File: src/rtl/in_frame_pkg.sv
// Shared definitions for the input framing controller: FSM states and
// default framing constants.
package in_frame_pkg;

  typedef enum logic [2:0] {
    ST_HUNT    = 3'd0,
    ST_LEN     = 3'd1,
    ST_PAYLOAD = 3'd2,
    ST_CHK     = 3'd3,
    ST_DROP    = 3'd4
  } state_e;

  localparam logic [7:0] SOF_DEF     = 8'hA5;
  localparam int         MAX_LEN_DEF = 16;
  localparam int         DEPTH_DEF   = 32;

endpackage

File: src/rtl/in_frame_queue.sv
// Speculative/commit FIFO: payload is written ahead of a commit pointer and
// only becomes visible to the reader once the frame is committed.
module in_frame_queue #(
  parameter int DEPTH = 32,
  parameter int AW    = 5
) (
  input  logic          clk,
  input  logic          rst_a,
  input  logic          wr_en,
  input  logic [7:0]    wr_data,
  input  logic          commit,
  input  logic          rollback,
  input  logic          pop,
  output logic [7:0]    q_data,
  output logic          q_valid,
  output logic [AW:0]   free
);

  logic [7:0]  mem [DEPTH];
  logic [AW:0] wr_spec;
  logic [AW:0] wr_commit;
  logic [AW:0] rd;

  // NOTE: the storage array has no reset; only the pointers define which
  // entries are meaningful, and leaving it unreset lets it map onto RAM.
  always_ff @(posedge clk) begin
    if (wr_en) mem[wr_spec[AW-1:0]] <= wr_data;
  end

  // NOTE: all state uses non-blocking assignments so every pointer update
  // sees the pre-edge values of the others.
  always_ff @(posedge clk or negedge rst_a) begin
    if (!rst_a) begin
      wr_spec   <= '0;
      wr_commit <= '0;
      rd        <= '0;
    end else begin
      if (rollback)   wr_spec <= wr_commit;
      else if (wr_en) wr_spec <= wr_spec + 1'b1;
      if (commit)     wr_commit <= wr_spec;
      if (pop && q_valid) rd <= rd + 1'b1;
    end
  end

  assign q_valid = (rd != wr_commit);
  assign q_data  = mem[rd[AW-1:0]];
  // Space is judged against committed data only; a same-cycle pop is not credited.
  assign free    = (AW+1)'(DEPTH) - (wr_commit - rd);

endmodule

File: src/rtl/in_frame_ctrl.sv
// Input framing controller: hunts SOF, parses LEN, checks the XOR checksum and
// commits whole good frames into the queue; bad or non-fitting frames are discarded.
module in_frame_ctrl
  import in_frame_pkg::*;
#(
  parameter logic [7:0] SOF     = SOF_DEF,
  parameter int         MAX_LEN = MAX_LEN_DEF,
  parameter int         DEPTH   = DEPTH_DEF,
  parameter int         AW      = 5
) (
  input  logic       clk,
  input  logic       rst_a,
  input  logic       i_valid,
  input  logic [7:0] i_stream,
  output logic       o_event,
  output logic [7:0] o_len,
  output logic       o_err_chk,
  output logic       o_err_len,
  output logic       o_drop,
  output logic       o_busy,
  output logic [7:0] o_q_data,
  output logic       o_q_valid,
  input  logic       i_q_ready
);

  state_e      state, state_nxt;
  logic [7:0]  len_q, chk_acc, cnt, skip_cnt;
  logic [AW:0] free;

  logic len_bad, no_room, chk_ok;
  logic wr_en, commit, rollback;
  logic ev_nxt, err_chk_nxt, err_len_nxt, drop_nxt;

  assign len_bad = (i_stream == 8'd0) || (i_stream > 8'(MAX_LEN));
  assign no_room = (i_stream > 8'(free));
  assign chk_ok  = (i_stream == chk_acc);

  always_ff @(posedge clk or negedge rst_a) begin
    if (!rst_a) state <= ST_HUNT;
    else        state <= state_nxt;
  end

  // NOTE: every comb output gets a default first, so no path infers a latch.
  always_comb begin
    state_nxt = state;
    if (i_valid) begin
      unique case (state)
        ST_HUNT:    if (i_stream == SOF) state_nxt = ST_LEN;
        ST_LEN:     if (len_bad)      state_nxt = ST_HUNT;
                    else if (no_room) state_nxt = ST_DROP;
                    else              state_nxt = ST_PAYLOAD;
        ST_PAYLOAD: if (cnt == 8'd1)  state_nxt = ST_CHK;
        ST_CHK:     state_nxt = ST_HUNT;
        ST_DROP:    if (skip_cnt == 8'd1) state_nxt = ST_HUNT;
        default:    state_nxt = ST_HUNT;
      endcase
    end
  end

  always_comb begin
    wr_en       = 1'b0;
    commit      = 1'b0;
    rollback    = 1'b0;
    ev_nxt      = 1'b0;
    err_chk_nxt = 1'b0;
    err_len_nxt = 1'b0;
    drop_nxt    = 1'b0;
    if (i_valid) begin
      unique case (state)
        ST_LEN: begin
          err_len_nxt = len_bad;
          drop_nxt    = !len_bad && no_room;
        end
        ST_PAYLOAD: wr_en = 1'b1;
        ST_CHK: begin
          commit      = chk_ok;
          ev_nxt      = chk_ok;
          rollback    = !chk_ok;
          err_chk_nxt = !chk_ok;
        end
        default: ;
      endcase
    end
  end

  // Frame bookkeeping and registered status pulses.
  always_ff @(posedge clk or negedge rst_a) begin
    if (!rst_a) begin
      len_q     <= '0;
      chk_acc   <= '0;
      cnt       <= '0;
      skip_cnt  <= '0;
      o_len     <= '0;
      o_event   <= 1'b0;
      o_err_chk <= 1'b0;
      o_err_len <= 1'b0;
      o_drop    <= 1'b0;
    end else begin
      o_event   <= ev_nxt;
      o_err_chk <= err_chk_nxt;
      o_err_len <= err_len_nxt;
      o_drop    <= drop_nxt;
      if (ev_nxt) o_len <= len_q;
      if (i_valid) begin
        unique case (state)
          ST_LEN: begin
            len_q    <= i_stream;
            chk_acc  <= i_stream;
            cnt      <= i_stream;
            skip_cnt <= i_stream + 8'd1;
          end
          ST_PAYLOAD: begin
            chk_acc <= chk_acc ^ i_stream;
            cnt     <= cnt - 8'd1;
          end
          ST_DROP: skip_cnt <= skip_cnt - 8'd1;
          default: ;
        endcase
      end
    end
  end

  assign o_busy = (state != ST_HUNT);

  in_frame_queue #(
    .DEPTH (DEPTH),
    .AW    (AW)
  ) u_queue (
    .clk      (clk),
    .rst_a    (rst_a),
    .wr_en    (wr_en),
    .wr_data  (i_stream),
    .commit   (commit),
    .rollback (rollback),
    .pop      (i_q_ready),
    .q_data   (o_q_data),
    .q_valid  (o_q_valid),
    .free     (free)
  );

endmodule

File: config.mk
export PLATFORM = ihp-sg13g2
export DESIGN_NAME = in_frame_ctrl
export DESIGN_NICKNAME = d
export VERILOG_FILES = /design/src/rtl/in_frame_pkg.sv /design/src/rtl/in_frame_queue.sv /design/src/rtl/in_frame_ctrl.sv
export SDC_FILE = /design/constraint.sdc
export NUM_CORES = 1
export LEC_CHECK = 0
export CAP_MARGIN = 25
export CORE_MARGIN = 20
export CORE_UTILIZATION = 25
export CTS_BUF_LIST = sg13g2_buf_16
export DETAILED_ROUTE_END_ITERATION = 16
export DONT_BUFFER_PORTS = 1
export PLACE_DENSITY_LB_ADDON = 0.1
export SLEW_MARGIN = 20
export SYNTH_ARGS = -nofsm -noshare
export SYNTH_HDL_FRONTEND = slang
export SYNTH_HIERARCHICAL = 1
export SYNTH_SLANG_ARGS = --single-unit
File: constraint.sdc
create_clock -name clk -period 3.2 [get_ports clk]
set_input_delay 0.64 -clock clk [delete_from_list [all_inputs] [get_ports clk]]
set_output_delay 0.64 -clock clk [all_outputs]
set_load 0.05 [all_outputs]
==> results of run 1 <==
cell usage in the layout (no fill, tap or decap), types with 2 or more instances in the layout:
cell type  count
dfrbpq_1     321
mux2_1       280
tiehi        256
mux4_1        80
buf_1         64
buf_16        58
nor2_1        48
nand2_1       38
o21ai_1       38
inv_1         33
a21oi_1       28
xnor2_1       24
nand3_1       16
a221oi_1      15
nor2b_1       14
and2_1        12
nand2b_1      12
xor2_1        12
nand4_1        9
or2_1          8
a21o_1         8
buf_2          8
nor4_1         7
a22oi_1        7
nor3_1         6
nor4_2         5
nor2_2         3
nor2b_2        3
nand2_2        3
buf_4          3
nand2b_2       2
nand3b_1       2
buf_8          2
kinds of logic (layout without fill, tap and decap cells):
| logic type | Yosys count | in the layout |
|---|---|---|
| and+or+nand+nor | 192 | 192 |
| muxes | 360 | 360 |
| DFF | 321 | 321 |
| AOI/OAI and AO/OA | 97 | 97 |
| other | 1 | 256 |
| buffers and inverters | 152 | 170 |
| xor gates and xnor gates | 36 | 36 |
metal layers:
layer | track usage (%) | vias up | wire, um
Metal1 | - | 4787 | -
Metal5 | 0 | - | 0
Metal4 | 0 | 0 | 215
Metal3 | 9.29 | 55 | 28100
Metal2 | 12.2 | 4193 | 29600
critical path: stages (launching register included):
cell      delay (ns)
dfrbpq_1        0.33
buf_2           0.21
buf_2           0.26
mux4_1          0.35
mux4_1          0.22
mux2_1          0.28
stage by stage:
| stage | instance area (um^2) | total power, W | std cells |
|---|---|---|---|
| after global routing | 32500 | 0.0119 | 1432 |
| after floorplan | 30500 | 0.00744 | 1414 |
| after detailed placement | 29800 | 0.00766 | 1373 |
| after global placement | 29800 | 0.00766 | 1373 |
| after CTS | 32500 | 0.0116 | 1432 |
| final | 32500 | 0.0115 | 1432 |
state kept, by name, summed over array words and instances (netlist names):
| name | cells |
|---|---|
| state | 3 |
| o_err_len | 1 |
| cnt | 8 |
| u_queue/wr_spec | 6 |
| chk_acc | 8 |
| o_event | 1 |
| u_queue/wr_commit | 6 |
| u_queue/rd | 6 |
| u_queue/mem | 256 |
| o_err_chk | 1 |
| o_drop | 1 |
| o_len | 8 |
| len_q | 8 |
| skip_cnt | 8 |
layout make-up:
type	count	area (um^2)
clock buffers	58	2630
inverters	34	203
clock inverters	1	5.44
flip-flops and latches	321	15700
fillers	7229	80000
tie cells	256	1860
multi-input cells	685	11400
repair buffers	77	628
how the worst max path moves through the flow:
stage	start	to	cells after the start
floorplan	i_valid	u_queue/mem[0][0]$_DFFE_PP_	11
global placement	i_valid	u_queue/mem[31][6]$_DFFE_PP_	7
detailed placement	i_valid	u_queue/mem[31][6]$_DFFE_PP_	7
CTS	u_queue/rd[1]$_DFFE_PN0P_	o_q_data[4]	5
global route	u_queue/rd[1]$_DFFE_PN0P_	o_q_data[4]	5
finish	u_queue/rd[0]$_DFFE_PN0P_	o_q_data[0]	5
power groups by stage:
stage               Combinational, W  Clock [W]  Sequential [W]
floorplan                    0.00177          0         0.00567
global placement             0.00193          0         0.00573
detailed placement           0.00193          0         0.00573
CTS                          0.00193    0.00401         0.00569
global route                 0.00201    0.00417         0.00570
finish                       0.00191    0.00394         0.00569
==> run_results.csv, run 1 <==
group,metric,value,unit
worst_hold_path,holdPathStages,2,
critical_path,r2r_slack,1.11,ns
synth,ys_top_cells_by_count,"dfrbpq_1 (321), mux2_1 (280), mux4_1 (80)",
timing,skew,0.00956,ns
grt,grt_usage,5.31,%
timing,drv_fanout,0,
synth,synth.area.mux_share,28.4,%
synth,synth_area,0.0286,mm^2
cts,numCtsBuffers,50,
synth,synth_compound_area_share,3.52,%
floorplanning,die_h,378,um
synth,synth_top_area_share,54.9,%
grt,antenna_found_initial,0,
cells_and_area,layout-drive-gt1-share,6.35,%
synth,yosysSeqAreaShare,54.9,%
drt,wl,57900,um
critical_path,cp-start-kind,"register",
drt,drc,0,
timing,relSlewSlack,74.6,%
synth,ys_ff_latch,321,
synth,ys_types,39,
worst_hold_path,hold_start,"len_q[5]$_DFFE_PN0P_",
floorplanning,row_count,88,
timing,fmax,0.389,GHz
synth,synthTopCellsByArea,"dfrbpq_1 (55%), mux2_1 (18%), mux4_1 (11%)",
synth,yosys.area_share.simple,6.08,%
timing,tightest_slew,0.637,ns
cts,clkSlewWorstSetupHoldPaths,0.03,ns
pwr,switching_share,17.9,%
cts,htreeDepth,3,
cts,cts_setup_buffers,0,
place,pre_cts_slack,0.786,ns
drt,drt_first_pass_iters,4,
pwr,intPower,0.00947,W
synth,synth_largest_area_cell,"dfrbpq_1",
critical_path,setup.worst_path.end_class,"output pin",
drt,vias,9035,
cts,clock_sinks,321,
timing,setup_violations,0,
critical_path,reg2reg_from,"state[1]$_DFFE_PN0P_",
synth,yosys_warnings,4,
timing,holdWs,0.292,ns
pwr,p_seq_share,49.3,%
job,maxCapViolCount,0,
grt,grt_pass1_wl,83500,um
timing,post-route-min-period,2.57,ns
cells_and_area,fin_util,28.9,%
pwr,pwr-share-comb,16.5,%
place,routabilityCongestion,0.457,
cts,ctsHoldBuffers,0,
floorplanning,die_x,378,um
place,dp_hpwl,38900,um
pwr,p_sw,0.00206,W
timing,drv_slew,0,
drt,drt.antenna.violating_nets,0,
pwr,peakVddDrop,3.12,mV
cts,cts_tree,"built",
grt,grt_max_degree,66,
synth,synth_ff_type,"dfrbpq_1",
floorplanning,start_util,25.5,%
floorplanning,ios,34,
cts,cts_root_buf,"buf_16",
timing,finalWorstSetupSlack,0.632,ns
critical_path,path_max_fanout,8,
worst_hold_path,holdCritPathClass,"register to register",
synth,postSynthAreaPerCell,24.7,um^2
floorplanning,taps,0,
synth,synth_comb_area_leader,"multiplexers",
pwr,power_density,355,mW/mm^2
place,numPortBuffers,0,
drt,drt_iter0_markers,297,
cells_and_area,antenna_cells,0,
cells_and_area,layout.nets,1437,
grt,gr-total-overflow,0,
cells_and_area,area_growth,13.3,%
cts,cts_resized,0,
run_status,status,"finished clean",
timing,finalSetupTns,0,ns
drt,routed_via_density,6.31,
timing,rsz0062_at_grt,"false",
timing,timing.final.crit_share,80.2,%
pwr,leakage,5190,nW
critical_path,criticalPathCategory,"register to output pin",
synth,synthXorXnorAreaFrac,1.82,%
pwr,p_clk_share,34.2,%
worst_hold_path,worstHoldEndpoint,"len_q[5]$_DFFE_PN0P_",
synth,postSynthCellCount,1159,
critical_path,worstPathRequired,2.56,ns
drt,post_drt_wl_per_cell,40.4,um
critical_path,critPathArrivalTime,1.93,ns
floorplanning,core-area,0.112,mm^2
synth,yosysMostFrequentCell,"dfrbpq_1",
floorplanning,dieArea,0.143,mm^2
timing,hold_violations,0,
cts,insertion_delay,0.29,ns
grt,grt_pass1_vias,9964,
critical_path,r2r_end,"u_queue/mem[31][6]$_DFFE_PP_",
critical_path,rr_worst_depth,7,
cts,clockBufferDepth,3,
Power figures use the tool's default switching activity.
==> inputs of run 2 (changes only) <==
- ABC_AREA: default -> 1
- clock period: 3.2 -> 2.51 ns (I/O delays scaled with it)
==> run 2 against run 1 <==
  * First-iteration DRC count grew 57%
  * Worst hold slack lost 0.0083 ns
  * Critical path depth grew 6
  * Critical endpoint is now o_q_data[1]
  * Highest routed layer unchanged
==> run_results.csv, run 2 <==
group,metric,value,unit
synth,synth_largest_area_cell,"dfrbpq_1",
timing,tightest_slew,0.415,ns
synth,synth_ff_type,"dfrbpq_1",
cells_and_area,layout-drive-gt1-share,8.77,%
cells_and_area,seq_area,0.0157,mm^2
place,numPlacedInstances,2210,
critical_path,critPathArrivalTime,1.78,ns
cells_and_area,n_fill_cell,7810,
synth,synth_area,0.0294,mm^2
synth,yosys_warnings,4,
cells_and_area,largest_reg_flops,256,
timing,timing.final.crit_share,91.1,%
pwr,leakage,5190,nW
drt,vias,13100,
synth,ys_types,35,
drt,routed_via_density,5.75,
cells_and_area,area_growth,16.4,%
drt,wl,70900,um
cts,insertion_delay,0.29,ns
cells_and_area,final_cell_mix,"nand2_1 (466), dfrbpq_1 (320), o21ai_1 (310)",
run_status,status,"finished clean",
timing,holdWs,0.284,ns
cells_and_area,fin_util,29.7,%
synth,synthTopCellsByArea,"dfrbpq_1 (54%), nand2_1 (12%), o21ai_1 (9.6%)",
grt,grt_max_degree,66,
timing,finalSetupTns,0,ns
cells_and_area,antenna_cells,0,
timing,drv_slew,0,
grt,antenna_found_initial,0,
grt,grt_usage,6.27,%
grt,gr-total-overflow,0,
timing,post-route-min-period,2.29,ns
pwr,peakVddDrop,20.6,mV
critical_path,path_max_fanout,8,
synth,synth_top_area_share,53.6,%
drt,drt_first_pass_iters,4,
timing,drv_fanout,0,
cts,htreeDepth,3,
floorplanning,die_x,383,um
critical_path,criticalPathCategory,"register to output pin",
cts,clock_sinks,321,
cells_and_area,final_cell_count_no_fill,2269,
worst_hold_path,holdCritPathClass,"register to register",
drt,post_drt_wl_per_cell,31.2,um
floorplanning,start_util,25.5,%
place,routabilityCongestion,0.500,
critical_path,setup.worst_path.end_class,"output pin",
timing,rsz0062_at_grt,"false",
place,dp_hpwl,53400,um
critical_path,worstPathRequired,2.01,ns
job,maxCapViolCount,0,
place,numPortBuffers,0,
cells_and_area,multi_input_area,0.0117,mm^2
cts,clockBufferDepth,3,
cts,clkSlewWorstSetupHoldPaths,0.03,ns
cts,cts_setup_buffers,0,
cts,cts_root_buf,"buf_16",
timing,setup_violations,0,
floorplanning,taps,0,
critical_path,cp-start-kind,"register",
floorplanning,die_h,383,um
grt,grt_pass1_vias,13600,
synth,yosysMostFrequentCell,"nand2_1",
pwr,power_density,489,mW/mm^2
floorplanning,core-area,0.115,mm^2
timing,hold_violations,0,
synth,ys_top_cells_by_count,"nand2_1 (466), dfrbpq_1 (321), o21ai_1 (310)",
drt,drt.antenna.violating_nets,0,
drt,drc,0,
cts,numCtsBuffers,50,
cts,cts_tree,"built",
drt,drt_iter0_markers,467,
synth,ys_ff_latch,321,
floorplanning,ios,34,
synth,postSynthCellCount,1868,
timing,fmax,0.437,GHz
grt,grt_pass1_wl,104000,um
timing,skew,0.00778,ns
cells_and_area,final_common_cell,"nand2_1",
cells_and_area,layout.nets,2274,
synth,postSynthAreaPerCell,15.7,um^2
floorplanning,dieArea,0.146,mm^2
floorplanning,row_count,89,
timing,relSlewSlack,83.5,%
synth,yosysSeqAreaShare,53.6,%
run 2: what timing repair did:
action,CTS,global route
pin swaps,0,1
endpoints found under the setup margin,1,9
hold buffers,0,0
resized for setup,1,11
run 2: layout make-up:
| cell class | instances | share of cell area, % |
|---|---|---|
| Inverter | 89 | 1.59 |
| Tie cell | 256 | 5.44 |
| Clock buffer | 58 | 7.70 |
| Multi-Input combinational cell | 1333 | 34.1 |
| Clock inverter | 1 | 0.0159 |
| Sequential cell | 321 | 46.0 |
| Timing Repair Buffer | 211 | 5.12 |
run 2: routing by layer:
metal	up-vias	wire [um]	track usage, %	share of wire, %
Metal5	-	0	0	0
Metal4	0	712	0.0314	1.0
Metal3	97	34000	11.0	48
Metal2	6011	36200	14.3	51
Metal1	6949	-	-	-
run 2: cells by family (layout without fill, tap and decap cells):
| group | after synthesis | after routing | synth area share (%) |
|---|---|---|---|
| AND/OR/NAND/NOR | 870 | 870 | 24.6 |
| AO/OA/AOI/OAI | 428 | 428 | 13.4 |
| flip-flops | 321 | 321 | 53.6 |
| buffers and inverters | 213 | 359 | 6.70 |
| XOR/XNOR | 34 | 34 | 1.68 |
| other | 1 | 256 | 0.0247 |
| multiplexers | 1 | 1 | 0.0618 |
run 2: worst max-delay path: stages, from the launching register on:
cell and delay, ns:
dfrbpq_2 0.25, buf_2 0.13, buf_1 0.16, buf_2 0.17, nand2b_1 0.07, nand3_1 0.05, nand3_1 0.12, nand3_1 0.07
nand2_1 0.10, nand2_1 0.06, nand2_1 0.17, buf_8 0.14
run 2: path summary, 6_finish.rpt:
path / startpoint / to / slack (ns) / cells past startpoint
min in group asynchronous: rst_a / u_queue/wr_spec[5]$_DFFE_PN0P_ / 0.32 / 0
min: len_q[0]$_DFFE_PN0P_ / o_len[0]$_DFFE_PN0P_ / 0.28 / 2
max: u_queue/rd[0]$_DFFE_PN0P_ / o_q_data[1] / 0.22 / 11
min reg2reg: len_q[0]$_DFFE_PN0P_ / o_len[0]$_DFFE_PN0P_ / 0.28 / 2
max in group asynchronous: rst_a / skip_cnt[5]$_DFFE_PN0P_ / 2.11 / 0
max reg2reg: u_queue/rd[0]$_DFFE_PN0P_ / state[2]$_DFFE_PN0P_ / 0.50 / 16
run 2: stage by stage:
step | cell area [um^2] | worst slack, ns | power (W)
after floorplan | 31200 | 0.990 | 0.0103
after global placement | 31500 | 0.364 | 0.0118
after detailed placement | 31500 | 0.339 | 0.0117
after CTS | 34100 | 0.00212 | 0.0169
after global routing | 34200 | 0.000960 | 0.0175
final | 34200 | 0.224 | 0.0167
run 2: power by group:
part           switching (W)  internal [W]
Combinational        0.00262       0.00130
Clock                0.00170       0.00336
Sequential          0.000232       0.00749
==> inputs of run 3 (changes only) <==
- CORE_UTILIZATION: 25 -> 60
- CTS_CLUSTER_DIAMETER: default -> 60
==> run 3 against run 2 <==
  * Clock skew shrank 0.0020 ns
  * Non-clock buffer count shrank 14
  * Count of clock-buffer cells in the layout is the same
  * Design area shrank 0.32%
  * Die area shrank 53%
  * Global-route usage grew 4.8 points
  * Combinational power shrank 7.7%
  * First-iteration DRC count grew 75%
  * Via count grew 4.0%
  * Setup slack lost 0.0069 ns
  * Critical path depth is the same
  * Critical endpoint is now o_q_data[3]
==> run_results.csv, run 3 (synthesized netlist as in run 2, its figures left out) <==
group,metric,value,unit
run_status,status,"finished clean",
cts,cts_root_buf,"buf_16",
timing,finalSetupTns,0,ns
timing,skew,0.00579,ns
timing,fmax,0.436,GHz
grt,grt_usage,11.1,%
timing,timing.final.crit_share,91.4,%
timing,drv_slew,0,
pwr,p_seq_share,47.3,%
timing,rsz0062_at_grt,"false",
floorplanning,start_util,61.7,%
pwr,finalPower,0.0163,W
cells_and_area,layout.nets,2262,
floorplanning,die_h,261,um
cts,clockBufferDepth,3,
cts,cts_tree,"built",
place,numPlacedInstances,2196,
critical_path,rr_worst_depth,10,
timing,post-route-min-period,2.29,ns
critical_path,setup.worst_path.end_class,"output pin",
timing,hold_violations,0,
cells_and_area,final_common_cell,"nand2_1",
cts,cts_setup_buffers,0,
critical_path,path_max_fanout,8,
grt,antenna_found_initial,0,
floorplanning,ios,34,
drt,routed_via_density,6.00,
pwr,power_density,480,mW/mm^2
cells_and_area,final_cell_mix,"nand2_1 (466), dfrbpq_1 (321), o21ai_1 (310)",
pwr,switching_share,26.3,%
cells_and_area,layout-drive-gt1-share,8.18,%
worst_hold_path,hold_start,"u_queue/mem[8][2]$_DFFE_PP_",
pwr,peakVddDrop,13.3,mV
worst_hold_path,holdCritPathClass,"register to register",
floorplanning,core-area,0.0476,mm^2
drt,drt.antenna.violating_nets,0,
cells_and_area,design_area,0.0341,mm^2
place,routabilityCongestion,0.481,
floorplanning,taps,0,
cells_and_area,area_growth,16.0,%
timing,drv_fanout,0,
cts,insertion_delay,0.27,ns
pwr,intPower,0.0120,W
floorplanning,dieArea,0.0682,mm^2
cts,numCtsBuffers,52,
worst_hold_path,holdPathStages,2,
floorplanning,die_x,261,um
cts,clock_sinks,321,
floorplanning,row_count,57,
drt,vias,13600,
critical_path,cp-start-kind,"register",
place,dp_hpwl,43400,um
critical_path,critPathArrivalTime,1.79,ns
grt,grt_max_degree,66,
cells_and_area,largest_reg_flops,256,
drt,drt-metal2-wl,30100,um
critical_path,reg2reg_from,"state[0]$_DFFE_PN0P_",
timing,relSlewSlack,81.7,%
pwr,leakage,1030,nW
grt,grt_pass1_wl,89700,um
drt,drt_iter0_markers,816,
worst_hold_path,worstHoldEndpoint,"u_queue/mem[8][2]$_DFFE_PP_",
cells_and_area,antenna_cells,0,
pwr,pwr-share-comb,22.1,%
critical_path,r2r_end,"u_queue/mem[6][0]$_DFFE_PP_",
job,maxCapViolCount,0,
drt,drc,0,
cts,htreeDepth,3,
drt,post_drt_wl_per_cell,25.8,um
pwr,p_sw,0.00430,W
cells_and_area,final_cell_count_no_fill,2262,
grt,gr-total-overflow,0,
cts,clkSlewWorstSetupHoldPaths,0.02,ns
place,numPortBuffers,0,
timing,tightest_slew,0.459,ns
drt,metal4_length,2980,um
drt,wl,58400,um
timing,setup_violations,0,
critical_path,r2r_slack,0.61,ns
grt,grt_pass1_vias,13200,
pwr,p_clk_share,30.5,%
place,dpl-instance-area,0.0314,mm^2
drt,wl_metal3,25200,um
critical_path,criticalPathCategory,"register to output pin",
critical_path,worstPathRequired,2.01,ns
drt,drt_first_pass_iters,5,
## run 3: cell types whose count changed in the layout (fill, tap and decap cells not counted), sizes merged
cell | previous run | this run
buf | 269 | 255
inv | 90 | 97
## run 3: worst max-delay path, stage by stage, from the launching register on
cell and delay, ns:
dfrbpq_1 0.28, buf_1 0.21, buf_1 0.17, buf_1 0.19
nand2b_1 0.09, nand3_1 0.05, nand3_1 0.10, nand3_1 0.07
nand2_1 0.05, nand2_1 0.04, nand2_1 0.13, buf_8 0.13
## run 3: cell type report
cell class | count | area (um^2)
inverters | 89 | 541
fillers | 2256 | 13500
clock buffers | 58 | 2630
multi-input cells | 1333 | 11700
tie cells | 256 | 1860
repair buffers | 197 | 1580
clock inverters | 8 | 63.5
flip-flops and latches | 321 | 15700
## run 3: through the flow
step / utilization [%] / setup WS (ns) / hold WS, ns
CTS: 71.6 / 0.139 / 0.285
global placement: 65.9 / 0.483 / 0.275
finish: 71.6 / 0.217 / 0.285
detailed placement: 65.9 / 0.450 / 0.279
floorplan: - / 0.990 / 0.266
global route: 71.6 / 0.0447 / 0.301
## run 3: repair_timing
action                     CTS  global route
hold buffers                 0             0
gates resized for setup      0             5
setup endpoints to repair    0             3
## run 3: metal layers
metal   up-vias  global-route usage, %  share of wire (%)
Metal1     6923                      -                  -
Metal3      454                   17.2                 43
Metal4        8                  0.196                5.1
Metal5        -                      0              0.098
Metal2     6191                   28.0                 52
## run 3: power by group through the flow
| stage | clock network (W) | registers [W] | logic, W |
|---|---|---|---|
| 6_report | 0.00499 | 0.00774 | 0.00362 |
| 5_1_grt | 0.00518 | 0.00777 | 0.00400 |
| 3_3_place_gp | 0 | 0.00777 | 0.00348 |
| 4_1_cts | 0.00500 | 0.00774 | 0.00358 |
| 3_5_place_dp | 0 | 0.00779 | 0.00355 |
| 2_1_floorplan | 0 | 0.00768 | 0.00265 |
## run 3: worst max-delay path by stage
stage | start | end | slack, ns
3_3_place_gp | u_queue/rd[0]$_DFFE_PN0P_ | o_q_data[2] | 0.48
3_5_place_dp | u_queue/rd[1]$_DFFE_PN0P_ | o_q_data[5] | 0.45
5_1_grt | u_queue/rd[0]$_DFFE_PN0P_ | o_q_data[3] | 0.04
6_report | u_queue/rd[0]$_DFFE_PN0P_ | o_q_data[3] | 0.22
4_1_cts | u_queue/rd[0]$_DFFE_PN0P_ | o_q_data[2] | 0.14
2_1_floorplan | u_queue/rd[1]$_DFFE_PN0P_ | o_q_valid | 0.99
